The PDK used here is ASAP7 with modified .lib files: the timing, capacitance and power values were changed, while the .lef, .gds and wire RC files are unchanged. All results below are for the modified .lib, and differ from what the original PDK gives.

### config.mk
export PLATFORM = asap7
export DESIGN_NAME = fir_stream_core
export DESIGN_NICKNAME = d
export VERILOG_FILES = /design/src/rtl/fir_pkg.sv /design/src/rtl/fir_round_sat.sv /design/src/rtl/fir_stream_core.sv
export SDC_FILE = /design/constraint.sdc
export NUM_CORES = 1
export LEC_CHECK = 0
export BC_NLDM_LIB_FILES = /design/modified/asap7sc7p5t_AO_RVT_FF_nldm_211120.lib /design/modified/asap7sc7p5t_INVBUF_RVT_FF_nldm_220122.lib /design/modified/asap7sc7p5t_OA_RVT_FF_nldm_211120.lib /design/modified/asap7sc7p5t_SIMPLE_RVT_FF_nldm_211120.lib /design/modified/asap7sc7p5t_SEQ_RVT_FF_nldm_220123.lib
export BUFFER_PORTS_ARGS = -buffer_cell BUFx2_ASAP7_75t_R
export CORE_AREA = 1.5 1.5 21.2 17.5
export CORNER = BC
export CTS_CLUSTER_SIZE = 28
export DETAILED_ROUTE_END_ITERATION = 16
export DIE_AREA = 0 0 22.7 19
export PLACE_DENSITY = 0.83
export SLEW_MARGIN = 25
export SYNTH_ARGS = -nofsm -noshare
export SYNTH_HDL_FRONTEND = slang
export SYNTH_SLANG_ARGS = --single-unit
### constraint.sdc
# times in ps, capacitances in fF
create_clock -name system1000 -period 2990 [get_ports system1000]
set_input_delay 0 -clock system1000 [delete_from_list [all_inputs] [get_ports system1000]]
set_output_delay 0 -clock system1000 [all_outputs]
set_load 2 [all_outputs]
### src/rtl/fir_pkg.sv
// fir_pkg: shared constants, coefficient set and types for the streaming FIR core.
//   DW / CW     sample and coefficient widths (signed)
//   NTAPS       number of filter taps
//   AW          accumulator width, wide enough that the full dot product never wraps
//   FIR_COEFFS  c[0..NTAPS-1], applied as c[k] * x[k] with x[0] the newest sample
package fir_pkg;

    localparam int DW    = 16;
    localparam int CW    = 16;
    localparam int NTAPS = 4;
    localparam int AW    = DW + CW + $clog2(NTAPS);

    typedef logic signed [DW-1:0] sample_t;
    typedef logic signed [CW-1:0] coeff_t;
    typedef logic signed [AW-1:0] acc_t;

    localparam coeff_t FIR_COEFFS [NTAPS] = '{
        coeff_t'(2), coeff_t'(3), coeff_t'(-2), coeff_t'(8)
    };

    typedef enum logic [1:0] {
        IDLE = 2'd0,
        MAC  = 2'd1,
        OUT  = 2'd2
    } fsm_state_t;

endpackage

### src/rtl/fir_round_sat.sv
// fir_round_sat: combinational round-half-up right shift followed by saturation
// of the accumulator to the signed output range.
//   acc     in   AW  signed accumulator value
//   result  out  DW  signed rounded and clamped value
// SHIFT = 0 passes the accumulator straight to the clamp.
module fir_round_sat
#(
    parameter int AW    = fir_pkg::AW,
    parameter int DW    = fir_pkg::DW,
    parameter int SHIFT = 0
)
(
    input  logic signed [AW-1:0] acc,
    output logic signed [DW-1:0] result
);

    // Output range limits, sign-extended to the accumulator width.
    localparam logic signed [AW-1:0] SAT_MAX = {{(AW-DW+1){1'b0}}, {(DW-1){1'b1}}};
    localparam logic signed [AW-1:0] SAT_MIN = {{(AW-DW+1){1'b1}}, {(DW-1){1'b0}}};

    logic signed [AW-1:0] rounded;

    generate
        if (SHIFT > 0) begin : g_round
            localparam logic signed [AW-1:0] HALF = {{(AW-1){1'b0}}, 1'b1} << (SHIFT-1);
            // Headroom above the largest possible dot product keeps the +HALF from wrapping.
            assign rounded = (acc + HALF) >>> SHIFT;
        end else begin : g_pass
            assign rounded = acc;
        end
    endgenerate

    always_comb begin
        result = rounded[DW-1:0];
        if (rounded > SAT_MAX) begin
            result = {1'b0, {(DW-1){1'b1}}};
        end else if (rounded < SAT_MIN) begin
            result = {1'b1, {(DW-1){1'b0}}};
        end
    end

endmodule

### src/rtl/fir_stream_core.sv
// fir_stream_core: streaming signed FIR filter with one time-multiplexed MAC.
// One sample is accepted per valid/ready handshake; the dot product with
// fir_pkg::FIR_COEFFS is accumulated one tap per cycle and the rounded,
// saturated result is presented on a valid/ready output.
//   system1000       in   1   clock, rising edge
//   system1000_rstn  in   1   asynchronous active-low reset
//   in_valid         in   1   arg holds a sample
//   in_ready         out  1   core can accept a sample (IDLE only)
//   arg              in   DW  signed input sample
//   out_valid        out  1   result holds a filtered value (OUT only)
//   out_ready        in   1   consumer takes result
//   result           out  DW  signed filtered output, stable while out_valid
//
// state | meaning
// ------+------------------------------------------------------------
// IDLE  | waiting for a sample; accept shifts the delay line, clears acc
// MAC   | one tap per cycle: acc += c[tap] * x[tap]; last tap loads result
// OUT   | result presented; leaves on out_ready
module fir_stream_core
#(
    parameter int NTAPS = fir_pkg::NTAPS,
    parameter int DW    = fir_pkg::DW,
    parameter int CW    = fir_pkg::CW,
    parameter int SHIFT = 0
)
(
    input  logic                 system1000,
    input  logic                 system1000_rstn,
    input  logic                 in_valid,
    output logic                 in_ready,
    input  logic signed [DW-1:0] arg,
    output logic                 out_valid,
    input  logic                 out_ready,
    output logic signed [DW-1:0] result
);

    import fir_pkg::*;

    localparam int AW = DW + CW + $clog2(NTAPS);
    localparam int PW = DW + CW;
    localparam int KW = (NTAPS > 1) ? $clog2(NTAPS) : 1;

    fsm_state_t           state;
    logic [KW-1:0]        tap;
    logic signed [DW-1:0] x [NTAPS];
    logic signed [AW-1:0] acc;
    logic signed [AW-1:0] acc_next;
    logic signed [CW-1:0] coef;
    logic signed [DW-1:0] x_sel;
    logic signed [PW-1:0] coef_ext;
    logic signed [PW-1:0] x_ext;
    logic signed [PW-1:0] prod;
    logic signed [DW-1:0] rs_out;

    assign coef  = FIR_COEFFS[tap];
    assign x_sel = x[tap];

    // Both factors are widened to the full product width so the multiply is exact.
    assign coef_ext = {{DW{coef[CW-1]}}, coef};
    assign x_ext    = {{CW{x_sel[DW-1]}}, x_sel};
    assign prod     = coef_ext * x_ext;
    assign acc_next = acc + {{(AW-PW){prod[PW-1]}}, prod};

    // The final tap's sum goes straight into round/saturate so result is
    // registered on the same edge that completes the MAC.
    fir_round_sat #(
        .AW    (AW),
        .DW    (DW),
        .SHIFT (SHIFT)
    ) u_round_sat (
        .acc    (acc_next),
        .result (rs_out)
    );

    always_ff @(posedge system1000 or negedge system1000_rstn) begin
        if (!system1000_rstn) begin
            state     <= IDLE;
            tap       <= '0;
            acc       <= '0;
            result    <= '0;
            in_ready  <= 1'b1;
            out_valid <= 1'b0;
            for (int i = 0; i < NTAPS; i++) begin
                x[i] <= '0;
            end
        end else begin
            case (state)
                IDLE: begin
                    if (in_valid) begin
                        x[0] <= arg;
                        for (int i = 1; i < NTAPS; i++) begin
                            x[i] <= x[i-1];
                        end
                        acc      <= '0;
                        tap      <= '0;
                        in_ready <= 1'b0;
                        state    <= MAC;
                    end
                end
                MAC: begin
                    acc <= acc_next;
                    if (tap == KW'(NTAPS-1)) begin
                        result    <= rs_out;
                        out_valid <= 1'b1;
                        state     <= OUT;
                    end else begin
                        tap <= tap + 1'b1;
                    end
                end
                OUT: begin
                    if (out_ready) begin
                        out_valid <= 1'b0;
                        in_ready  <= 1'b1;
                        state     <= IDLE;
                    end
                end
                default: begin
                    state     <= IDLE;
                    in_ready  <= 1'b1;
                    out_valid <= 1'b0;
                end
            endcase
        end
    end

endmodule

### asap7_excerpts/config.mk
# From asap7/config.mk (excerpt)
# A value set with ?= is a default, which the design's own settings replace.
export DONT_USE_CELLS          = *x1p*_ASAP7* *xp*_ASAP7*
export DONT_USE_CELLS          += SDF* ICG*
export IO_PLACER_H             ?= M4
export IO_PLACER_V             ?= M5
export PLACE_DENSITY ?= 0.60
export MIN_ROUTING_LAYER       ?= M2
export MIN_CLK_ROUTING_LAYER   ?= M4
export MAX_ROUTING_LAYER       ?= M7
### asap7_excerpts/tech.lef
# From asap7/lef/asap7_tech_1x_201209.lef (excerpt)
LAYER M1
  TYPE ROUTING ;
  DIRECTION VERTICAL ;
  PITCH 0.036 ;
  WIDTH 0.018 ;
END M1
LAYER M2
  TYPE ROUTING ;
  DIRECTION HORIZONTAL ;
  WIDTH 0.018 ;
  PITCH 0.045 0.036 ;
END M2
LAYER M3
  TYPE ROUTING ;
  DIRECTION VERTICAL ;
  PITCH 0.036 ;
  WIDTH 0.018 ;
END M3
LAYER M4
  TYPE ROUTING ;
  DIRECTION HORIZONTAL ;
  PITCH 0.048 ;
  WIDTH 0.024 ;
END M4
LAYER M5
  TYPE ROUTING ;
  DIRECTION VERTICAL ;
  PITCH 0.048 ;
  WIDTH 0.024 ;
END M5
LAYER M6
  TYPE ROUTING ;
  DIRECTION HORIZONTAL ;
  PITCH 0.064 ;
  WIDTH 0.032 ;
END M6
LAYER M7
  TYPE ROUTING ;
  DIRECTION VERTICAL ;
  PITCH 0.064 ;
  WIDTH 0.032 ;
  TYPE ROUTING ;
  DIRECTION VERTICAL ;
END M7
# From asap7/lef/asap7sc7p5t_28_R_1x_220121a.lef (excerpt)
SITE asap7sc7p5t
  CLASS CORE ;
  SIZE 0.054 BY 0.270 ;
END asap7sc7p5t
### asap7_excerpts/setRC.tcl
# From asap7/setRC.tcl (excerpt)
# kohm/um and fF/um, for estimates until the routed wires are extracted.
set_layer_rc -layer M2 -resistance 4.62311E-02 -capacitance 1.84542E-01
set_layer_rc -layer M3 -resistance 3.63251E-02 -capacitance 1.53955E-01
set_layer_rc -layer M4 -resistance 2.03083E-02 -capacitance 1.89434E-01
set_layer_rc -layer M5 -resistance 1.93005E-02 -capacitance 1.71593E-01
set_layer_rc -layer M6 -resistance 1.18619E-02 -capacitance 1.76146E-01
set_layer_rc -layer M7 -resistance 1.25311E-02 -capacitance 1.47030E-01
set_wire_rc -signal -resistance 3.23151E-02 -capacitance 1.73323E-01
set_wire_rc -clock -resistance 5.13971E-02 -capacitance 1.44549E-01
### asap7_excerpts/modified/cells.lib
/* Modified .lib (not the original ASAP7 values) */
/* An excerpt, not the whole library; the values are the modified ones that the flow read. It holds,
   for a selection of cell families, the type with the most total area after synthesis (run 1). It
   also covers part of the worst setup path after layout (run 1). Delay tables are given for some
   arcs of that path, cut to the rows and columns near its slews and loads. Where several tables fit
   an arc's edges, the slowest sets its delay; tables that set no delay on this path are left out.
   Further tables are examples, with their first few index points only. All files have the units and
   conditions of the first. Other cells, attributes and tables are omitted. */
/* /design/modified/asap7sc7p5t_AO_RVT_FF_nldm_211120.lib (modified) */
library (asap7sc7p5t_AO_RVT_FF_nldm_211120) {
  delay_model : table_lookup;
  capacitive_load_unit (1,ff);
  leakage_power_unit : "1pW";
  time_unit : "1ps";
  voltage_unit : "1V";
  input_threshold_pct_fall : 50;
  input_threshold_pct_rise : 50;
  nom_voltage : 0.77;
  output_threshold_pct_fall : 50;
  output_threshold_pct_rise : 50;
  slew_lower_threshold_pct_fall : 10;
  slew_lower_threshold_pct_rise : 10;
  slew_upper_threshold_pct_fall : 90;
  slew_upper_threshold_pct_rise : 90;
  lu_table_template (delay_template_7x7_x1) {
    variable_1 : input_net_transition;
    variable_2 : total_output_net_capacitance;
  }
  cell (AO21x1_ASAP7_75t_R) {
    area : 0.08748;
    leakage_power () {
      value : 38.5471;
    }
    pin (Y) {
      direction : output;
      function : "(A1 * A2) + (B)";
      timing () {
        related_pin : "A2";
        timing_sense : positive_unate;
        timing_type : combinational;
        cell_fall (delay_template_7x7_x1) {
          index_1 ("40, 80");
          index_2 ("0.72, 1.44, 2.88");
          values ( \
            "22.2288, 24.5971, 28.6213", \
            "27.8322, 30.3106, 34.4718" \
          );
        }
      }
    }
    pin (A1) {
      direction : input;
      capacitance : 0.607608;
    }
    pin (A2) {
      direction : input;
      capacitance : 0.62149;
    }
    pin (B) {
      direction : input;
      capacitance : 0.621774;
    }
  }
}
/* /design/modified/asap7sc7p5t_INVBUF_RVT_FF_nldm_220122.lib (modified) */
library (asap7sc7p5t_INVBUF_RVT_FF_nldm_211120) {
  lu_table_template (delay_template_7x7_x1) {
    variable_1 : input_net_transition;
    variable_2 : total_output_net_capacitance;
  }
  cell (BUFx2_ASAP7_75t_R) {
    area : 0.0729;
    leakage_power () {
      value : 45.2289;
    }
    pin (Y) {
      direction : output;
      function : "A";
    }
    pin (A) {
      direction : input;
      capacitance : 0.709762;
    }
  }
  cell (BUFx3_ASAP7_75t_R) {
    area : 0.08748;
    pin (Y) {
      direction : output;
      function : "A";
      timing () {
        related_pin : "A";
        timing_sense : positive_unate;
        timing_type : combinational;
        cell_rise (delay_template_7x7_x1) {
          index_1 ("20, 40, 80");
          index_2 ("46.08, 92.16");
          values ( \
            "59.1687, 101.905", \
            "63.0785, 105.805", \
            "68.2183, 111.094" \
          );
        }
      }
    }
    pin (A) {
      direction : input;
      capacitance : 0.853021;
    }
  }
  cell (INVx1_ASAP7_75t_R) {
    area : 0.04374;
    leakage_power () {
      value : 27.0714;
    }
    pin (Y) {
      direction : output;
      function : "!A";
    }
    pin (A) {
      direction : input;
      capacitance : 0.758925;
    }
  }
  cell (INVx2_ASAP7_75t_R) {
    area : 0.05832;
    pin (Y) {
      direction : output;
      function : "!A";
      timing () {
        related_pin : "A";
        timing_sense : negative_unate;
        timing_type : combinational;
        cell_fall (delay_template_7x7_x1) {
          index_1 ("160, 320");
          index_2 ("23.04, 46.08");
          values ( \
            "60.7561, 91.9459", \
            "79.2764, 120.421" \
          );
        }
      }
    }
    pin (A) {
      direction : input;
      capacitance : 1.4657;
    }
  }
}
/* /design/modified/asap7sc7p5t_OA_RVT_FF_nldm_211120.lib (modified) */
library (asap7sc7p5t_OA_RVT_FF_nldm_211120) {
  lu_table_template (delay_template_7x7_x1) {
    variable_1 : input_net_transition;
    variable_2 : total_output_net_capacitance;
  }
  cell (OA21x2_ASAP7_75t_R) {
    area : 0.10206;
    leakage_power () {
      value : 50.909;
    }
    pin (Y) {
      direction : output;
      function : "(A1 * B) + (A2 * B)";
      timing () {
        related_pin : "A2";
        timing_sense : positive_unate;
        timing_type : combinational;
        cell_rise (delay_template_7x7_x1) {
          index_1 ("10, 20, 40");
          index_2 ("5.76, 11.52, 23.04");
          values ( \
            "19.7381, 26.4162, 39.311", \
            "22.0242, 28.6988, 41.5918", \
            "25.2702, 32.0541, 44.9397" \
          );
        }
      }
    }
    pin (A1) {
      direction : input;
      capacitance : 0.754396;
    }
    pin (A2) {
      direction : input;
      capacitance : 0.791158;
    }
    pin (B) {
      direction : input;
      capacitance : 0.776312;
    }
  }
}
/* /design/modified/asap7sc7p5t_SIMPLE_RVT_FF_nldm_211120.lib (modified) */
library (asap7sc7p5t_SIMPLE_RVT_FF_nldm_250407) {
  lu_table_template (delay_template_7x7) {
    variable_1 : input_net_transition;
    variable_2 : total_output_net_capacitance;
  }
  power_lut_template (power_template_7x7) {
    variable_1 : input_transition_time;
    variable_2 : total_output_net_capacitance;
  }
  cell (AND2x2_ASAP7_75t_R) {
    area : 0.08748;
    cell_leakage_power : 35.6419;
    leakage_power () {
      value : 35.6419;
    }
    pin (Y) {
      direction : output;
      function : "(A * B)";
    }
    pin (A) {
      direction : input;
      capacitance : 0.497664;
    }
    pin (B) {
      direction : input;
      capacitance : 0.50777;
    }
  }
  cell (AND3x1_ASAP7_75t_R) {
    area : 0.08748;
    pin (Y) {
      direction : output;
      function : "(A * B * C)";
      timing () {
        related_pin : "B";
        timing_sense : positive_unate;
        timing_type : combinational;
        cell_rise (delay_template_7x7) {
          index_1 ("40, 80");
          index_2 ("23.04, 46.08");
          values ( \
            "64.0935, 110.52", \
            "67.4391, 113.881" \
          );
        }
      }
    }
    pin (A) {
      direction : input;
      capacitance : 0.574923;
    }
    pin (B) {
      direction : input;
      capacitance : 0.538953;
    }
    pin (C) {
      direction : input;
      capacitance : 0.567967;
    }
  }
  cell (FAx1_ASAP7_75t_R) {
    area : 0.20412;
    cell_leakage_power : 103.255;
    leakage_power () {
      value : 103.255;
    }
    pin (CON) {
      direction : output;
      function : "(!A * !B) + (!A * !CI) + (!B * !CI)";
      timing () {
        related_pin : "B";
        timing_sense : negative_unate;
        timing_type : combinational;
        when : "(!A * CI)";
        cell_rise (delay_template_7x7) {
          index_1 ("40, 80");
          index_2 ("0.72, 1.44, 2.88");
          values ( \
            "35.0294, 41.6058, 52.8974", \
            "45.3226, 53.7989, 68.3294" \
          );
        }
      }
    }
    pin (SN) {
      direction : output;
      function : "(A * B * !CI) + (A * !B * CI) + (!A * B * CI) + (!A * !B * !CI)";
    }
    pin (A) {
      direction : input;
      capacitance : 2.16588;
    }
    pin (B) {
      direction : input;
      capacitance : 2.3765;
    }
    pin (CI) {
      direction : input;
      capacitance : 1.75037;
    }
  }
  cell (NAND2x1_ASAP7_75t_R) {
    area : 0.08748;
    cell_leakage_power : 60.6089;
    leakage_power () {
      value : 60.6089;
    }
    pin (Y) {
      direction : output;
      function : "(!A) + (!B)";
      timing () {
        related_pin : "B";
        timing_sense : negative_unate;
        timing_type : combinational;
        cell_rise (delay_template_7x7) {
          index_1 ("10, 20, 40");
          index_2 ("0.72, 1.44, 2.88");
          values ( \
            "7.56975, 9.6189, 13.4735", \
            "9.74481, 12.4548, 16.7469", \
            "12.9298, 16.4803, 22.1149" \
          );
        }
      }
      internal_power () {
        related_pin : "B";
        rise_power (power_template_7x7) {
          index_1 ("5, 10, 20");
          index_2 ("0.72, 1.44, 2.88");
          values ( \
            "0.300431, 0.328468, 0.354121", \
            "0.274011, 0.298336, 0.326629", \
            "0.26467, 0.279222, 0.298745" \
          );
        }
      }
    }
    pin (A) {
      direction : input;
      capacitance : 1.12214;
    }
    pin (B) {
      direction : input;
      capacitance : 1.12377;
    }
  }
  cell (NOR2x1_ASAP7_75t_R) {
    area : 0.08748;
    cell_leakage_power : 29.8174;
    leakage_power () {
      value : 29.8174;
    }
    pin (Y) {
      direction : output;
      function : "(!A * !B)";
      timing () {
        related_pin : "A";
        timing_sense : negative_unate;
        timing_type : combinational;
        cell_rise (delay_template_7x7) {
          index_1 ("5, 10");
          index_2 ("0.72, 1.44, 2.88");
          values ( \
            "7.55087, 9.65316, 13.765", \
            "8.90717, 11.0766, 15.2089" \
          );
        }
      }
    }
    pin (A) {
      direction : input;
      capacitance : 1.03497;
    }
    pin (B) {
      direction : input;
      capacitance : 1.04898;
    }
  }
  cell (OR3x1_ASAP7_75t_R) {
    area : 0.08748;
    cell_leakage_power : 38.5876;
    leakage_power () {
      value : 38.5876;
    }
    pin (Y) {
      direction : output;
      function : "(A) + (B) + (C)";
      timing () {
        related_pin : "A";
        timing_sense : positive_unate;
        timing_type : combinational;
        cell_fall (delay_template_7x7) {
          index_1 ("80, 160");
          index_2 ("1.44, 2.88, 5.76");
          values ( \
            "26.528, 29.7844, 35.3886", \
            "34.1162, 37.5104, 43.1764" \
          );
        }
      }
    }
    pin (A) {
      direction : input;
      capacitance : 0.725601;
    }
    pin (B) {
      direction : input;
      capacitance : 0.680638;
    }
    pin (C) {
      direction : input;
      capacitance : 0.717357;
    }
  }
  cell (TIEHIx1_ASAP7_75t_R) {
    area : 0.04374;
    cell_leakage_power : 0.371884;
    leakage_power () {
      value : 0.371884;
    }
    pin (H) {
      direction : output;
      function : "1";
    }
  }
  cell (XNOR2x2_ASAP7_75t_R) {
    area : 0.16038;
    cell_leakage_power : 63.2897;
    leakage_power () {
      value : 63.2897;
    }
    pin (Y) {
      direction : output;
      function : "(A * B) + (!A * !B)";
      timing () {
        related_pin : "B";
        timing_sense : non_unate;
        timing_type : combinational;
        cell_rise (delay_template_7x7) {
          index_1 ("10, 20, 40, 80");
          index_2 ("5.76, 11.52");
          values ( \
            "21.9032, 27.9398", \
            "23.9593, 29.9967", \
            "26.772, 32.8098", \
            "30.8386, 36.8795" \
          );
        }
      }
      internal_power () {
        related_pin : "B";
        rise_power (power_template_7x7) {
          index_1 ("5, 10");
          index_2 ("1.44, 2.88, 5.76");
          values ( \
            "1.67845, 1.70494, 1.72742", \
            "1.66242, 1.68732, 1.71117" \
          );
        }
      }
    }
    pin (A) {
      direction : input;
      capacitance : 0.941549;
    }
    pin (B) {
      direction : input;
      capacitance : 0.882476;
    }
  }
}
/* /design/modified/asap7sc7p5t_SEQ_RVT_FF_nldm_220123.lib (modified) */
library (asap7sc7p5t_SEQ_RVT_FF_nldm_220123) {
  lu_table_template (delay_template_7x7) {
    variable_1 : input_net_transition;
    variable_2 : total_output_net_capacitance;
  }
  power_lut_template (passive_power_template_7x1) {
    variable_1 : input_transition_time;
  }
  cell (DFFASRHQNx1_ASAP7_75t_R) {
    area : 0.37908;
    leakage_power () {
      value : 76.2684;
    }
    pin (QN) {
      direction : output;
      function : "IQN";
      timing () {
        related_pin : "CLK";
        timing_sense : non_unate;
        timing_type : rising_edge;
        cell_rise (delay_template_7x7) {
          index_1 ("10, 20");
          index_2 ("1.44, 2.88");
          values ( \
            "32.7608, 37.3101", \
            "34.8732, 39.4221" \
          );
        }
      }
    }
    pin (CLK) {
      direction : input;
      capacitance : 0.493089;
      internal_power () {
        when : "(!D * !RESETN * !SETN * !QN)";
        rise_power (passive_power_template_7x1) {
          index_1 ("5, 10, 20");
          values ( \
            "0.48837, 0.481304, 0.474459" \
          );
        }
      }
    }
    pin (D) {
      direction : input;
      capacitance : 0.61096;
    }
    pin (RESETN) {
      direction : input;
      capacitance : 0.786851;
    }
    pin (SETN) {
      direction : input;
      capacitance : 1.14117;
    }
    ff (IQN,IQNN) {
      clear : "!SETN";
      clocked_on : "CLK";
      next_state : "!D";
      preset : "!RESETN";
    }
  }
}
(results with the modified .lib)
# After elaboration in Yosys (flattened, before gate mapping)
# Index checks and enable logic that the tools add are counted.
[word_totals] memories=0 rom_bits=0 wordCells=58 latch_bits=0 ff_bits=120 ramBits=0
[op_classes] n_lt_le_gt_ge=3 shifts=0 mux=23 n_div=0 n_reduce_logical=9 n_eq_ne=7 n_bitwise=3 mul=1 add_sub_neg=2
[op_table] operator="$mux W16" count=6
[op_table] operator="$pmux W34 S2" count=1
[op_table] operator="$bmux W16 S2" count=2
[op_table] operator="$add A34 B34 Y34" count=1
[op_table] operator="$gt A34 B16 Y1 const B" count=1
[op_table] operator="$lt A34 B16 Y1 const B" count=1
[op_table] operator="$mux W34" count=1
[op_table] operator="$mul A16 B16 Y32" count=1
[op_table] operator="$reduce_and A3 Y1" count=4
[op_table] operator="$mux W2" count=5
[op_table] operator="$ne A2 B2 Y1 const B" count=4
[op_table] operator="$pmux W1 S3" count=2
[op_table] operator="$pmux W2 S3" count=1
[op_table] operator="$reduce_and A2 Y1" count=3
[op_table] operator="$eq A2 B2 Y1 const B" count=2
[op_table] operator="$mux W1" count=4
[op_table] operator="$pmux W2 S2" count=1
[op_table] operator="$ge A3 B3 Y1 const B" count=1
[op_table] operator="$not A2 Y3" count=1
[op_table] operator="$add A2 B1 Y2 const B" count=1
[op_table] operator="$eq A2 B1 Y1 const B" count=1
[op_table] operator="$logic_not A2 Y1" count=1
[op_table] operator="$not A1 Y1" count=2
[op_table] operator="$reduce_bool A2 Y1" count=1

# Logic depth before layout (Yosys ltp)
# Gate-level depths: netlist (run 1).
[logic_depth] ltp_word=9 ltp_mapped=45 depth_no_buf=38

# Modules after synthesis
# From an unflattened synthesis (run 1), not the netlist that was laid out.
[unflattened] hier_cells=1353 hier_area_um2=175.237
[modules_own_cells] mod="fir_stream_core" instances=1 area_per_inst_um2=171.986 cells_each=1320
[modules_own_cells] mod="fir_round_sat" instances=1 area_per_inst_um2=3.251 cells_each=33

# Worst setup path after synthesis (run 1)
# OpenSTA, ideal clock, no wires.
[synth_timing] path_kind="register to register" from="register tap[1]" to="register result[12]" n_path_buf=9 slack_ps=1892.8 arrival_time_ps=1093.1 path_stages_with_launch=33 required_ps=2985.8 synth_period_minus_slack_ps=1097.2 setup_ps=4.2 path_cell_list="DFFASRHQNx1 BUFx6f BUFx6f BUFx2 BUFx2 BUFx2 OR3x1 FAx1 INVx1 FAx1 FAx1 FAx1 FAx1 INVx1 FAx1 XOR2x2 NAND2x1 AO21x1 NAND2x1 AO21x1 BUFx2 NAND3x1 BUFx2 BUFx2 OAI22x1 AOI211x1 AO21x1 OR3x1 OR5x1 OR5x1 OA21x2 BUFx6f AO22x2"
[synth_via] elab_chain_len=9 elab_cells_between_ends=15
[synth_lines] element="from (decl)" line_no="fir_stream_core.sv:44" text="logic [KW-1:0] tap;"
[synth_lines] element="from (signal assigned)" line_no="fir_stream_core.sv:107" text="tap <= tap + 1'b1;"
[synth_lines] element="$not A2 Y3 (not written as such)" line_no="fir_stream_core.sv:55, fir_stream_core.sv:56"
[synth_lines] element="$bmux W16 S2 (on tied branches)" line_no="fir_stream_core.sv:55, fir_stream_core.sv:56"
[synth_lines] element="$mux W16 (on tied branches) (2 in series)" line_no="fir_stream_core.sv:55, fir_stream_core.sv:56"
[synth_lines] element="$mul A16 B16 Y32" line_no="fir_stream_core.sv:61" text="assign prod = coef_ext * x_ext;"
[synth_lines] element="$add A34 B34 Y34" line_no="fir_stream_core.sv:62" text="assign acc_next = acc + {{(AW-PW){prod[PW-1]}}, prod};"
[synth_lines] element="$lt A34 B16 Y1" line_no="fir_round_sat.sv:37" text="end else if (rounded < SAT_MIN) begin"
[synth_lines] element="$mux W16" line_no="fir_round_sat.sv:37"
[synth_lines] element="$mux W16" line_no="fir_round_sat.sv:35" text="if (rounded > SAT_MAX) begin"
[synth_lines] element="to (signal assigned)" line_no="fir_stream_core.sv:103" text="result <= rs_out;"
[synth_lines] element="to (decl)" line_no="fir_stream_core.sv:34" text="output logic signed [DW-1:0] result"
# Parallel ways exist; a longest one is shown, timed or not. The select of a mux whose other input is x is not followed.
# A chain may end at the register's enable or synchronous reset.

# Worst setup path in the final report (run 1)
[layout_timing] from="register tap[0]" to="register result[5]"
# The elaborated chain is that of the path after synthesis.

# Cells and area after synthesis (run 1), for the excerpt's cell types
[synth_cell_usage] lib_cell="DFFASRHQNx1" count=120 total_area_um2=45.490
[synth_cell_usage] lib_cell="XNOR2x2" count=100 total_area_um2=16.038
[synth_cell_usage] lib_cell="NAND2x1" count=132 total_area_um2=11.547
[synth_cell_usage] lib_cell="OA21x2" count=96 total_area_um2=9.798
[synth_cell_usage] lib_cell="FAx1" count=38 total_area_um2=7.757
[synth_cell_usage] lib_cell="AO21x1" count=83 total_area_um2=7.261
[synth_cell_usage] lib_cell="INVx1" count=143 total_area_um2=6.255
[synth_cell_usage] lib_cell="OR3x1" count=67 total_area_um2=5.861
[synth_cell_usage] lib_cell="NOR2x1" count=65 total_area_um2=5.686
[synth_cell_usage] lib_cell="AND2x2" count=60 total_area_um2=5.249
[synth_cell_usage] lib_cell="BUFx2" count=62 total_area_um2=4.520
[synth_cell_usage] lib_cell="AND3x1" count=50 total_area_um2=4.374
[synth_cell_usage] lib_cell="BUFx3" count=10 total_area_um2=0.875
[synth_cell_usage] lib_cell="INVx2" count=1 total_area_um2=0.058
[synth_cell_usage] lib_cell="TIEHIx1" count=1 total_area_um2=0.044
[synth_cell_usage] lib_cell="types not in the excerpt (42)" count=473 total_area_um2=65.260
[synth_cell_usage] lib_cell="all cells" count=1501 total_area_um2=196.072

# Worst setup path after layout (run 1), arc by arc
# With extracted wires. A load is pins plus wire; the timer also models wire resistance, so a delay can differ from the table's value at that load.
[layout_launch] path_kind="register to register" launch_clk_at_ps=72.8
[layout_arcs] lib_cell="DFFASRHQNx1" pins="CLK -> QN" edge_in_out="rise -> rise" input_wire_delay_ps=0.0 input_slew_ps=13.9 load_fF=2.84 cell_delay_ps=37.9 out_arrival_ps=110.7
[layout_arcs] lib_cell="BUFx3" pins="A -> Y" edge_in_out="rise -> rise" input_wire_delay_ps=0.3 input_slew_ps=21.4 load_fF=49.24 cell_delay_ps=43.5 out_arrival_ps=154.5
[layout_arcs] lib_cell="INVx2" pins="A -> Y" edge_in_out="rise -> fall" input_wire_delay_ps=38.2 input_slew_ps=162.3 load_fF=32.08 cell_delay_ps=68.1 out_arrival_ps=260.8
[layout_arcs] lib_cell="OR3x1" pins="A -> Y" edge_in_out="fall -> fall" input_wire_delay_ps=3.0 input_slew_ps=110.8 load_fF=2.29 cell_delay_ps=31.3 out_arrival_ps=295.1
[layout_arcs] lib_cell="FAx1" pins="A -> SN" edge_in_out="fall -> fall" input_wire_delay_ps=0.2 input_slew_ps=14.1 load_fF=4.26 cell_delay_ps=104.0 out_arrival_ps=399.3
[layout_arcs] lib_cell="INVx1" pins="A -> Y" edge_in_out="fall -> rise" input_wire_delay_ps=0.4 input_slew_ps=126.1 load_fF=3.29 cell_delay_ps=32.3 out_arrival_ps=432.1
[layout_arcs] lib_cell="FAx1" pins="A -> SN" edge_in_out="rise -> fall" input_wire_delay_ps=0.2 input_slew_ps=41.2 load_fF=2.03 cell_delay_ps=73.6 out_arrival_ps=505.9
[layout_arcs] lib_cell="FAx1" pins="CI -> SN" edge_in_out="fall -> fall" input_wire_delay_ps=0.2 input_slew_ps=65.2 load_fF=1.85 cell_delay_ps=81.4 out_arrival_ps=587.5
[layout_arcs] lib_cell="FAx1" pins="CI -> CON" edge_in_out="fall -> rise" input_wire_delay_ps=0.1 input_slew_ps=63.2 load_fF=2.53 cell_delay_ps=56.7 out_arrival_ps=644.4
[layout_arcs] lib_cell="FAx1" pins="CON -> SN" edge_in_out="rise -> fall" input_wire_delay_ps=0.0 input_slew_ps=76.8 load_fF=2.49 cell_delay_ps=40.4 out_arrival_ps=684.8
[layout_arcs] lib_cell="FAx1" pins="B -> CON" edge_in_out="fall -> rise" input_wire_delay_ps=0.2 input_slew_ps=79.6 load_fF=2.26 cell_delay_ps=61.9 out_arrival_ps=746.9
[layout_arcs] lib_cell="FAx1" pins="CON -> SN" edge_in_out="rise -> fall" input_wire_delay_ps=0.0 input_slew_ps=77.3 load_fF=0.92 cell_delay_ps=26.4 out_arrival_ps=773.3
[layout_arcs] lib_cell="[5 not listed]"
[layout_arcs] lib_cell="AO21x1" pins="B -> Y" edge_in_out="fall -> fall" input_wire_delay_ps=0.3 input_slew_ps=19.3 load_fF=1.20 cell_delay_ps=20.4 out_arrival_ps=953.1
[layout_arcs] lib_cell="NAND2x1" pins="B -> Y" edge_in_out="fall -> rise" input_wire_delay_ps=0.1 input_slew_ps=10.4 load_fF=0.70 cell_delay_ps=7.6 out_arrival_ps=960.8
[layout_arcs] lib_cell="AO21x1" pins="A2 -> Y" edge_in_out="rise -> rise" input_wire_delay_ps=0.1 input_slew_ps=13.0 load_fF=7.75 cell_delay_ps=34.9 out_arrival_ps=995.8
[layout_arcs] lib_cell="AND3x1" pins="B -> Y" edge_in_out="rise -> rise" input_wire_delay_ps=0.9 input_slew_ps=53.3 load_fF=32.21 cell_delay_ps=79.3 out_arrival_ps=1076.0
[layout_arcs] lib_cell="MAJx2" pins="B -> Y" edge_in_out="rise -> rise" input_wire_delay_ps=5.7 input_slew_ps=161.0 load_fF=6.38 cell_delay_ps=69.0 out_arrival_ps=1150.7
[layout_arcs] lib_cell="AOI22x1" pins="B2 -> Y" edge_in_out="rise -> fall" input_wire_delay_ps=0.7 input_slew_ps=37.5 load_fF=5.86 cell_delay_ps=28.7 out_arrival_ps=1180.1
[layout_arcs] lib_cell="AO21x1" pins="A2 -> Y" edge_in_out="fall -> fall" input_wire_delay_ps=0.4 input_slew_ps=55.4 load_fF=1.55 cell_delay_ps=27.1 out_arrival_ps=1207.6
[layout_arcs] lib_cell="AO22x1" pins="B1 -> Y" edge_in_out="fall -> fall" input_wire_delay_ps=0.1 input_slew_ps=12.8 load_fF=1.41 cell_delay_ps=23.5 out_arrival_ps=1231.2
[layout_arcs] lib_cell="AOI21x1" pins="A1 -> Y" edge_in_out="fall -> rise" input_wire_delay_ps=0.1 input_slew_ps=15.6 load_fF=1.89 cell_delay_ps=12.9 out_arrival_ps=1244.2
[layout_arcs] lib_cell="XNOR2x2" pins="B -> Y" edge_in_out="rise -> rise" input_wire_delay_ps=0.3 input_slew_ps=26.2 load_fF=9.25 cell_delay_ps=27.6 out_arrival_ps=1272.1
[layout_arcs] lib_cell="OA21x2" pins="A2 -> Y" edge_in_out="rise -> rise" input_wire_delay_ps=0.6 input_slew_ps=26.6 load_fF=11.87 cell_delay_ps=28.9 out_arrival_ps=1301.6
[layout_arcs] lib_cell="AO22x2" pins="A2 -> Y" edge_in_out="rise -> rise" input_wire_delay_ps=2.7 input_slew_ps=36.6 load_fF=0.66 cell_delay_ps=24.6 out_arrival_ps=1329.0
[layout_capture] arrival_time_ps=1329.0 required_ps=3050.8 slack_ps=1721.9

(results with the modified .lib)
==> key figures, run 1 <==
Run status
  – Status: complete, no violations

Route
  – Via density: 8.32
  – Routed wire length: 4190 um
  – Remaining antenna violation count: 0
  – Wirelength per Cell: between 2 and 2.5 um
  – Vias: 15100
  – First-pass DRT Iterations: 4
  – Initial DRC count: 465
  – DR DRC count: 0

Clock tree
  – CTS tree: built
  – Clk sink count: 120
  – Setup repair bufs after CTS: 0
  – Max Root-Sink Buffers: 2
  – Worst skew pair latency: 75 ps
  – Root Driver: BUFx4
  – H-Tree Depth: 4
  – CTS Buf Count: 17
  – Reg clk slew, reported paths: 14 ps

STA
  – Worst Max-Slew Pin Slew: ~220 ps
  – Fin crit share: 42.4%
  – Fin. Hold Viols: 0
  – Final setup margin: 1722 ps
  – Setup violations, final: 0
  – Worst hold slack: 2.69 ps
  – Final Max Tran Viols: 0
  – RSZ-0062 raised after global routing: false
  – Final min period: 1268 ps
  – Slew headroom: ~30%
  – Fmax: 789 MHz
  – Setup TNS: 0 ps
  – Final Skew: slightly below 7 ps

Cells and area
  – Nets: 1746
  – FILL cells: 1493
  – Core Util, Final: between 60% and 70%
  – Area Growth Syn to Fin: 8.22%
  – Ratio of cells with drive above 1 in the final layout: 37.5%
  – # diodes: 0

Global routing
  – First-pass GRT wire length: 6660 um
  – Total grt overflow: 0
  – All-layer global routing usage: 11.6%
  – Largest net degree at the start of global routing: 67
  – Vias in the first global route: 13500

Worst setup path
  – Worst r2r src: tap[0]
  – CP startpoint kind: flop
  – Worst R2R Setup Slack: 1722 ps
  – Setup crit start: tap[0]
  – Crit path DAT: 1329 ps
  – Crit-path max FO: 55
  – Reg2reg end: result[5]
  – Worst Setup EP: result[5]
  – Crit path kind: reg -> reg
  – Reg2Reg Depth: 25
  – Critical Path RT: 3051 ps
  – Crit end category: flop

Place
  – Place WS: 1760 ps
  – Final HPWL DP: between 2000 and 3000 um
  – RD Place Congestion: between 0.5 and 0.6
  – Port bufs: 37

Floorplanning
  – Die height: 19 um
  – Die area: 431 um^2
  – Initial core utilization: between 60% and 70%
  – Rows: 58
  – Die width: 22.7 um
  – Io pins: 38
  – Core box area: 308 um^2

Synth
  – Seq/Total Area, Yosys: 23.2%
  – Synth top cells by count: INVx1, NAND2x1, DFFASRHQNx1
  – Syn Std Cell Area: 196 um^2
  – Netlist cell types: 57
  – Most frequent cell after synthesis: INVx1
  – Post-synth top area share: 23.2%
  – Cells after synthesis: 1501
  – Largest cells by area after synthesis: DFFASRHQNx1, XNOR2x2, NAND2x1
  – Post-synth top area cell: DFFASRHQNx1
  – Dominant synthesized flop cell: DFFASRHQNx1
  – Post-synth ARST share: 100%
  – Mean Syn Cell Area: 0.131 um^2
  – Flops & latches, synth: 120
  – Ys Warns: 1

Job
  – Maxcap violations: 0

Worst hold path
  – WHS Path Cells: 7
  – HP Class: in -> reg
what timing repair did:
item                                   CTS  global route
hold buffers                            91             1
endpoints found under the hold margin  111            13
resized for setup                        0             0
placed cells by master, fill, tap and decap left out, types with 17 or more instances in the layout:
cell,count
OR2x2,33
AO32x1,30
OAI22x1,17
INVx1,143
OR4x1,24
AND3x1,49
AND2x2,60
AOI21x1,44
FAx1,38
AO21x1,83
NAND2x1,132
OA211x2,41
OAI21x1,17
OR3x1,67
TIEHIx1,120
BUFx2,129
OA21x2,96
XOR2x2,32
MAJx2,27
NOR2x1,65
DFFASRHQNx1,120
XNOR2x2,100
AND4x1,22
kinds of logic (layout without fill, tap and decap cells):
| logic type | count (synthesis) | after routing | share of synthesized area [%] |
|---|---|---|---|
| compound gates | 433 | 433 | 27.5 |
| flops | 120 | 120 | 23.2 |
| other cells | 1 | 120 | 0.0223 |
| xor+xnor | 134 | 134 | 11.0 |
| simple gates | 515 | 515 | 25.5 |
| fa+ha+maj | 65 | 65 | 5.76 |
| buf+inv | 233 | 313 | 7.10 |
state kept, by name (all words and copies together), names as in the netlist:
name       flops
acc           34
in_ready       1
out_valid      1
result        16
state          2
tap            2
x             64
layer usage:
layer | vias to the layer above | track usage (%) | routed length [um]
M6 | 2 | 0 | 0
M1 | 5481 | - | -
M5 | 6 | 1.99 | 77
M4 | 97 | 2.67 | 558
M3 | 1161 | 22.8 | 2080
M7 | - | 0 | 0
M2 | 8367 | 28.9 | 1470
metrics by stage:
step / instances / instance area, um^2
floorplan: 1620 / 201
global placement: 1691 / 200
detailed placement: 1691 / 200
CTS: 1813 / 212
global route: 1816 / 212
finish: 1816 / 212
layout make-up:
cell class / instances / area (um^2) / share of cell area, %
multi-input cells: 1147 / 137 / 64.4
flip-flops and latches: 120 / 45.5 / 21.4
repair buffers: 136 / 10.4 / 4.92
inverters: 146 / 6.46 / 3.04
tie cells: 120 / 5.25 / 2.47
clock buffers: 18 / 3.44 / 1.62
well taps: 116 / 3.38 / 1.59
clock inverters: 13 / 1.09 / 0.515
critical path: stages, from the launching register on:
cell and delay (ps):
DFFASRHQNx1 38, BUFx3 44, INVx2 68, OR3x1 31
FAx1 104, INVx1 32, FAx1 74, FAx1 81
FAx1 97, FAx1 88, INVx1 18, FAx1 86
XOR2x2 39, NAND2x1 14, AO21x1 20, NAND2x1 8
AO21x1 35, AND3x1 79, MAJx2 69, AOI22x1 29
AO21x1 27, AO22x1 24, AOI21x1 13, XNOR2x2 28
OA21x2 29, AO22x2 25
how the worst min path moves through the flow:
stage	from	end	slack [ps]
finish	arg[7]	x[55]	3
CTS	arg[10]	x[58]	1
global route	arg[7]	x[55]	1
floorplan	system1000_rstn	in_ready	-20
detailed placement	out_ready	state[1]	18
global placement	out_ready	state[1]	17
Power of run 1 is left out: the tool's default activity adds up to more than one toggle a clock period on the data nets, which glitch-free logic cannot reach.
==> run 2, diff against run 1 <==
--- a/config.mk
+++ b/config.mk
@@ -7,12 +7,12 @@
 export LEC_CHECK = 0
 export BC_NLDM_LIB_FILES = /design/modified/asap7sc7p5t_AO_RVT_FF_nldm_211120.lib /design/modified/asap7sc7p5t_INVBUF_RVT_FF_nldm_220122.lib /design/modified/asap7sc7p5t_OA_RVT_FF_nldm_211120.lib /design/modified/asap7sc7p5t_SIMPLE_RVT_FF_nldm_211120.lib /design/modified/asap7sc7p5t_SEQ_RVT_FF_nldm_220123.lib
 export BUFFER_PORTS_ARGS = -buffer_cell BUFx2_ASAP7_75t_R
-export CORE_AREA = 1.5 1.5 21.2 17.5
+export CORE_AREA = 1.5 1.5 22.2 18.3
 export CORNER = BC
 export CTS_CLUSTER_SIZE = 28
 export DETAILED_ROUTE_END_ITERATION = 16
-export DIE_AREA = 0 0 22.7 19
-export PLACE_DENSITY = 0.83
+export DIE_AREA = 0 0 23.7 19.8
+export PLACE_DENSITY = 0.79
 export SLEW_MARGIN = 25
 export SYNTH_ARGS = -nofsm -noshare
 export SYNTH_HDL_FRONTEND = slang
==> constraint.sdc (replaced) <==
# times in ps, capacitances in fF
create_clock -name system1000 -period 1070 [get_ports system1000]
set_input_delay 0 -clock system1000 [delete_from_list [all_inputs] [get_ports system1000]]
set_output_delay 0 -clock system1000 [all_outputs]
set_load 2 [all_outputs]
(results with the modified .lib)
==> run 2 against run 1 <==
Effect of this change: first-iteration DRC count rose by 11%; via count fell by 0.79%; critical path depth fell by 1; maximum frequency rose by 23%; wire length fell by 0.55%; core utilization fell by 6.2 points; flip-flop and latch count did not move; clock skew barely moved; non-clock buffer count rose by 12; global-route usage fell by 0.93 points; sequential share of layout area fell by 0.15 points.
==> key figures, run 2 (same netlist as run 1, synthesis figures left out) <==
Worst setup path
  – Critical Path RT: 1137 ps (-1914 ps)
  – Crit end category: flop
  – Crit-path max FO: 56 (+1.8%)
  – Crit path DAT: 1101 ps (-228 ps)
  – Crit path kind: reg -> reg
  – CP startpoint kind: flop

STA
  – Slew headroom: 35.7% (+5.2 points)
  – Final Max Tran Viols: 0 (unchanged)
  – Fmax: 967 MHz (+23%)
  – Setup violations, final: 0 (unchanged)
  – Final min period: 1034 ps (-234 ps)
  – Worst Max-Slew Pin Slew: 206 ps (-16.6 ps)
  – Final Skew: 6.95 ps (+0.00546 ps)
  – Fin crit share: 96.7% (+54 points)
  – Setup TNS: 0 ps (unchanged)
  – RSZ-0062 raised after global routing: false
  – Fin. Hold Viols: 0 (unchanged)

Global routing
  – Total grt overflow: 0 (unchanged)
  – All-layer global routing usage: 10.6% (-0.93 points)
  – First-pass GRT wire length: 6630 um (-0.50%)
  – Largest net degree at the start of global routing: 68 (+1.5%)
  – Vias in the first global route: 13500 (+0.52%)

Floorplanning
  – Initial core utilization: 57.6% (-6.1 points)
  – Die area: 469 um^2 (+8.8%)
  – Die height: 19.8 um (+4.2%)
  – Core box area: 341 um^2 (+11%)
  – Rows: 61 (+5.2%)
  – Die width: 23.7 um (+4.4%)
  – Io pins: 38 (unchanged)

Route
  – Vias: 15000 (-0.79%)
  – Remaining antenna violation count: 0 (unchanged)
  – First-pass DRT Iterations: 4 (unchanged)
  – Initial DRC count: 514 (+11%)
  – Via density: 8.17 (-1.8%)
  – Routed wire length: 4160 um (-0.55%)
  – Wirelength per Cell: 2.27 um (-1.6%)
  – DR DRC count: 0 (unchanged)

Place
  – DP Area: 201 um^2 (+0.48%)
  – Port bufs: 37 (unchanged)
  – Final HPWL DP: 3050 um (+1.8%)
  – RD Place Congestion: 0.600 (+0.96%)
  – Placed cell count: 1704 (+0.77%)

Cells and area
  – Top reg by flops: x
  – Area Growth Syn to Fin: 8.96%
  – Most common cell after layout, fill and taps aside: INVx1
  – Ratio of cells with drive above 1 in the final layout: 38.3% (+0.77 points)
  – Post-route cell area: 214 um^2 (+0.69%)
  – Non-Filler Instances: 1835 (+1.0%)
  – FILL cells: 1676 (+12%)
  – Nets: 1758 (+0.69%)
  – Largest registers: x x64, acc x34, result x16
  – Most frequent cells in the layout: INVx1, NAND2x1, BUFx2
  – # diodes: 0 (unchanged)
  – Number of flip-flops in the largest register: 64 (unchanged)

Job
  – Maxcap violations: 0 (unchanged)

Run status
  – Status: complete, no violations

Clock tree
  – Worst skew pair latency: 75 ps (about the same)
  – CTS tree: built
  – H-Tree Depth: 4 (unchanged)
  – Root Driver: BUFx4
  – CTS Buf Count: 17 (unchanged)
  – Max Root-Sink Buffers: 2 (unchanged)
  – Clk sink count: 120 (unchanged)
  – Reg clk slew, reported paths: 13 ps (about the same)

Worst hold path
  – HP Class: in -> async
[run 2: changes by cell type in the layout (fill, tap and decap cells not counted), moves of 2 or more]
| cell | delta |
|---|---|
| BUFx3 | +6 |
| INVx4 | -3 |
| AO21x1 | -2 |
| AO21x2 | +2 |
| BUFx2 | +2 |
| BUFx5 | +2 |
| BUFx6f | +2 |
| INVx3 | +2 |
[run 2: repair_timing]
item,in CTS,in global routing
setup endpoints to repair,10,16
gates cloned,0,0
pin swaps,1,9
setup buffers,0,4
resized for setup,0,10
hold buffers,95,0
endpoints found under the hold margin,100,0
[run 2: path summary, 6_finish.rpt]
kind,from,endpoint,slack [ps],depth (start not counted)
worst max-delay path,tap[0],result[4],36,24
worst min-delay path,system1000_rstn,x[0],4,5
worst max register to register,tap[0],result[4],36,24
worst min register to register,acc[33],acc[33],33,1
max in group asynchronous,system1000_rstn,acc[17],997,5
min in group system1000,arg[13],x[61],5,7
[run 2: stage by stage]
stage	utilization [%]	hold WS (ps)	setup WS [ps]
after floorplan	-	-20.1	0.452
after global placement	59.1	17.4	16.4
after detailed placement	59.1	17.3	4.31
after CTS	62.5	0.00507	4.63
after global routing	62.7	1.75	0.754
final	62.7	4.22	35.6
[run 2: cell type report]
cell class	count	area (um^2)	share of cell area (%)
clock buffer	19	3.60	1.69
clock inverter	13	1.08	0.505
inverter	146	6.46	3.02
multi-input combinational	1147	137	64.1
sequential	120	45.5	21.3
tap	122	3.56	1.67
tie	120	5.25	2.46
timing repair buffer	148	11.3	5.28
[run 2: metal layers]
layer | routed length (um) | track usage, %
M7 | 0 | 0
M3 | 2080 | 21.5
M4 | 521 | 2.68
M2 | 1480 | 25.8
M5 | 87 | 1.86
M6 | 0 | 0
[run 2: critical path: stages, from the launching register on]
cell         delay, ps
DFFASRHQNx1         38
BUFx8               35
OA211x2             38
NOR2x1              20
NOR2x1              18
FAx1                41
FAx1                95
FAx1                85
FAx1                90
FAx1                79
INVx1               18
FAx1                83
OR2x2               23
MAJx2               31
AND3x1              17
NAND3x1             24
AND3x4              32
MAJx2               51
AO32x2              44
OR3x1               22
AO211x2             19
OR5x1               24
OR5x1               23
OA21x2              22
AO22x2              26
Power of run 2 is left out for the same reason.
==> run 3, diff against run 2 <==
==> constraint.sdc (replaced) <==
# times in ps, capacitances in fF
create_clock -name system1000 -period 1070 [get_ports system1000]
set_input_delay 321 -clock system1000 [delete_from_list [all_inputs] [get_ports system1000]]
set_output_delay 321 -clock system1000 [all_outputs]
set_load 2 [all_outputs]
(results with the modified .lib)
==> run 3 against run 2 <==
Effect of this change: sequential share of layout area up 0.71 points; wire length fell by 2.9%; clock-buffer cell count is 4 higher; die area stayed put; maximum frequency down 0.14%; first-iteration DRC count is 4.3% higher; via count fell by 3.6%.
==> key figures, run 3 (same netlist as run 1, synthesis figures left out) <==
Cells and area
  – Post-route cell area: 207 um^2 (-3.2%)
  – # diodes: 0 (unchanged)
  – Area Growth Syn to Fin: 5.43%
  – Largest registers: x x64, acc x34, result x16
  – Sequential Area: 45.5 um^2 (unchanged)
  – Most common cell after layout, fill and taps aside: INVx1
  – Multi-input logic area: 137 um^2 (unchanged)
  – Top reg by flops: x
  – Ratio of cells with drive above 1 in the final layout: 34.7% (-3.6 points)
  – FILL cells: 1734 (+3.5%)
  – Number of flip-flops in the largest register: 64 (unchanged)
  – Nets: 1663 (-5.4%)
  – Most frequent cells in the layout: INVx1, NAND2x1, DFFASRHQNx1, TIEHIx1, XNOR2x2

Clock tree
  – H-Tree Depth: 4 (unchanged)
  – CTS Buf Count: 17 (unchanged)
  – Reg clk slew, reported paths: 12 ps (about the same)
  – Clk sink count: 120 (unchanged)
  – Root Driver: BUFx4
  – Worst skew pair latency: 76 ps (about the same)
  – CTS tree: built
  – Max Root-Sink Buffers: 2 (unchanged)

Floorplanning
  – Core box area: 341 um^2 (unchanged)
  – Die area: 469 um^2 (unchanged)
  – Die width: 23.7 um (unchanged)
  – Rows: 61 (unchanged)
  – Initial core utilization: 57.6% (unchanged)
  – Io pins: 38 (unchanged)
  – Die height: 19.8 um (unchanged)

STA
  – RSZ-0062 raised after global routing: false
  – Setup violations, final: 0 (unchanged)
  – Slew headroom: 32.2% (-3.5 points)
  – Setup TNS: 0 ps (unchanged)
  – Final Max Tran Viols: 0 (unchanged)
  – Fin. Hold Viols: 0 (unchanged)
  – Fmax: 965 MHz (-0.14%)
  – Final min period: 1036 ps (+1.46 ps)
  – Worst Max-Slew Pin Slew: 217 ps (+11.2 ps)
  – Final Skew: 8.33 ps (+1.38 ps)
  – Fin crit share: 96.8% (+0.14 points)

Job
  – Maxcap violations: 0 (unchanged)

Route
  – Remaining antenna violation count: 0 (unchanged)
  – Wirelength per Cell: 2.32 um (+2.4%)
  – Vias: 14500 (-3.6%)
  – First-pass DRT Iterations: 6 (+2)
  – Initial DRC count: 536 (+4.3%)
  – Via density: 8.30 (+1.6%)
  – Routed wire length: 4040 um (-2.9%)
  – DR DRC count: 0 (unchanged)

Worst setup path
  – Reg2Reg Depth: 24 (unchanged)
  – CP startpoint kind: flop
  – Crit path kind: reg -> reg
  – Crit end category: flop
  – Critical Path RT: 1129 ps (-8 ps)
  – Crit-path max FO: 56 (unchanged)
  – Worst R2R Setup Slack: 34 ps (about the same)
  – Crit path DAT: 1095 ps (-6 ps)

Global routing
  – First-pass GRT wire length: 6420 um (-3.1%)
  – Vias in the first global route: 13100 (-3.4%)
  – Largest net degree at the start of global routing: 68 (unchanged)
  – All-layer global routing usage: 10.3% (-0.30 points)
  – Total grt overflow: 0 (unchanged)

Place
  – Final HPWL DP: 3060 um (about the same)
  – Port bufs: 37 (unchanged)
  – RD Place Congestion: 0.600 (about the same)
  – DP Area: 201 um^2 (unchanged)

Run status
  – Status: complete, no violations

Worst hold path
  – HP Class: reg -> reg
  – WHS Path Cells: 1
-- run 3: cell types whose count changed in the layout (fill, tap and decap cells not counted), sizes merged --
cell,before,now
BUF,167,76
INV,159,155
-- run 3: metrics by stage --
stage               setup WS (ps)  hold slack, ps  utilization (%)  std cells
CTS                          2.42            33.3             60.5       1736
global placement             16.6            32.1             59.1       1704
floorplan                   0.452            31.2                -       1620
global route                 4.34            34.8             60.7       1740
detailed placement           1.50            33.1             59.1       1704
finish                       34.1            33.8             60.7       1740
-- run 3: final timing paths --
check / start / endpoint
setup / recovery: tap[0] / result[5]
hold / removal: acc[33] / acc[33]
setup reg to reg: tap[0] / result[5]
hold reg to reg: acc[33] / acc[33]
max in group asynchronous: system1000_rstn / x[29]
min in group asynchronous: system1000_rstn / acc[3]
-- run 3: layout make-up --
cell class                      instances  area share [%]
Multi-Input combinational cell       1147            66.2
Sequential cell                       120            22.0
Inverter                              146            3.12
Tie cell                              120            2.54
Timing Repair Buffer                   53            2.11
Clock buffer                           23            1.90
Tap cell                              122            1.72
Clock inverter                          9           0.360
-- run 3: what timing repair did --
action	in CTS	in global routing
setup buffers	0	4
hold buffers	0	0
setup endpoints to repair	10	16
pin swaps	1	8
resized for setup	0	10
-- run 3: layer usage --
| metal | track usage (%) | vias to the layer above | wire length (um) |
|---|---|---|---|
| M1 | - | 5316 | - |
| M7 | 0 | - | 0 |
| M6 | 0 | 0 | 0 |
| M5 | 1.65 | 0 | 67 |
| M3 | 20.3 | 987 | 1980 |
| M4 | 3.33 | 90 | 512 |
| M2 | 25.1 | 8057 | 1480 |
-- run 3: worst max-delay path, stage by stage (launching register included) --
cell and delay [ps]:
DFFASRHQNx1 38, BUFx8 35, OA211x2 38, NOR2x1 19, NOR2x1 18, FAx1 41
FAx1 93, FAx1 87, FAx1 92, FAx1 79, INVx1 18, FAx1 83
OR2x2 23, MAJx2 31, AND3x1 17, NAND3x1 24, AND3x4 32, MAJx2 49
AOI22x1 31, AO31x2 24, AOI221x1 18, AOI21x1 18, XNOR2x2 27, OA21x2 28
AO22x2 25
Power of run 3 is left out for the same reason.
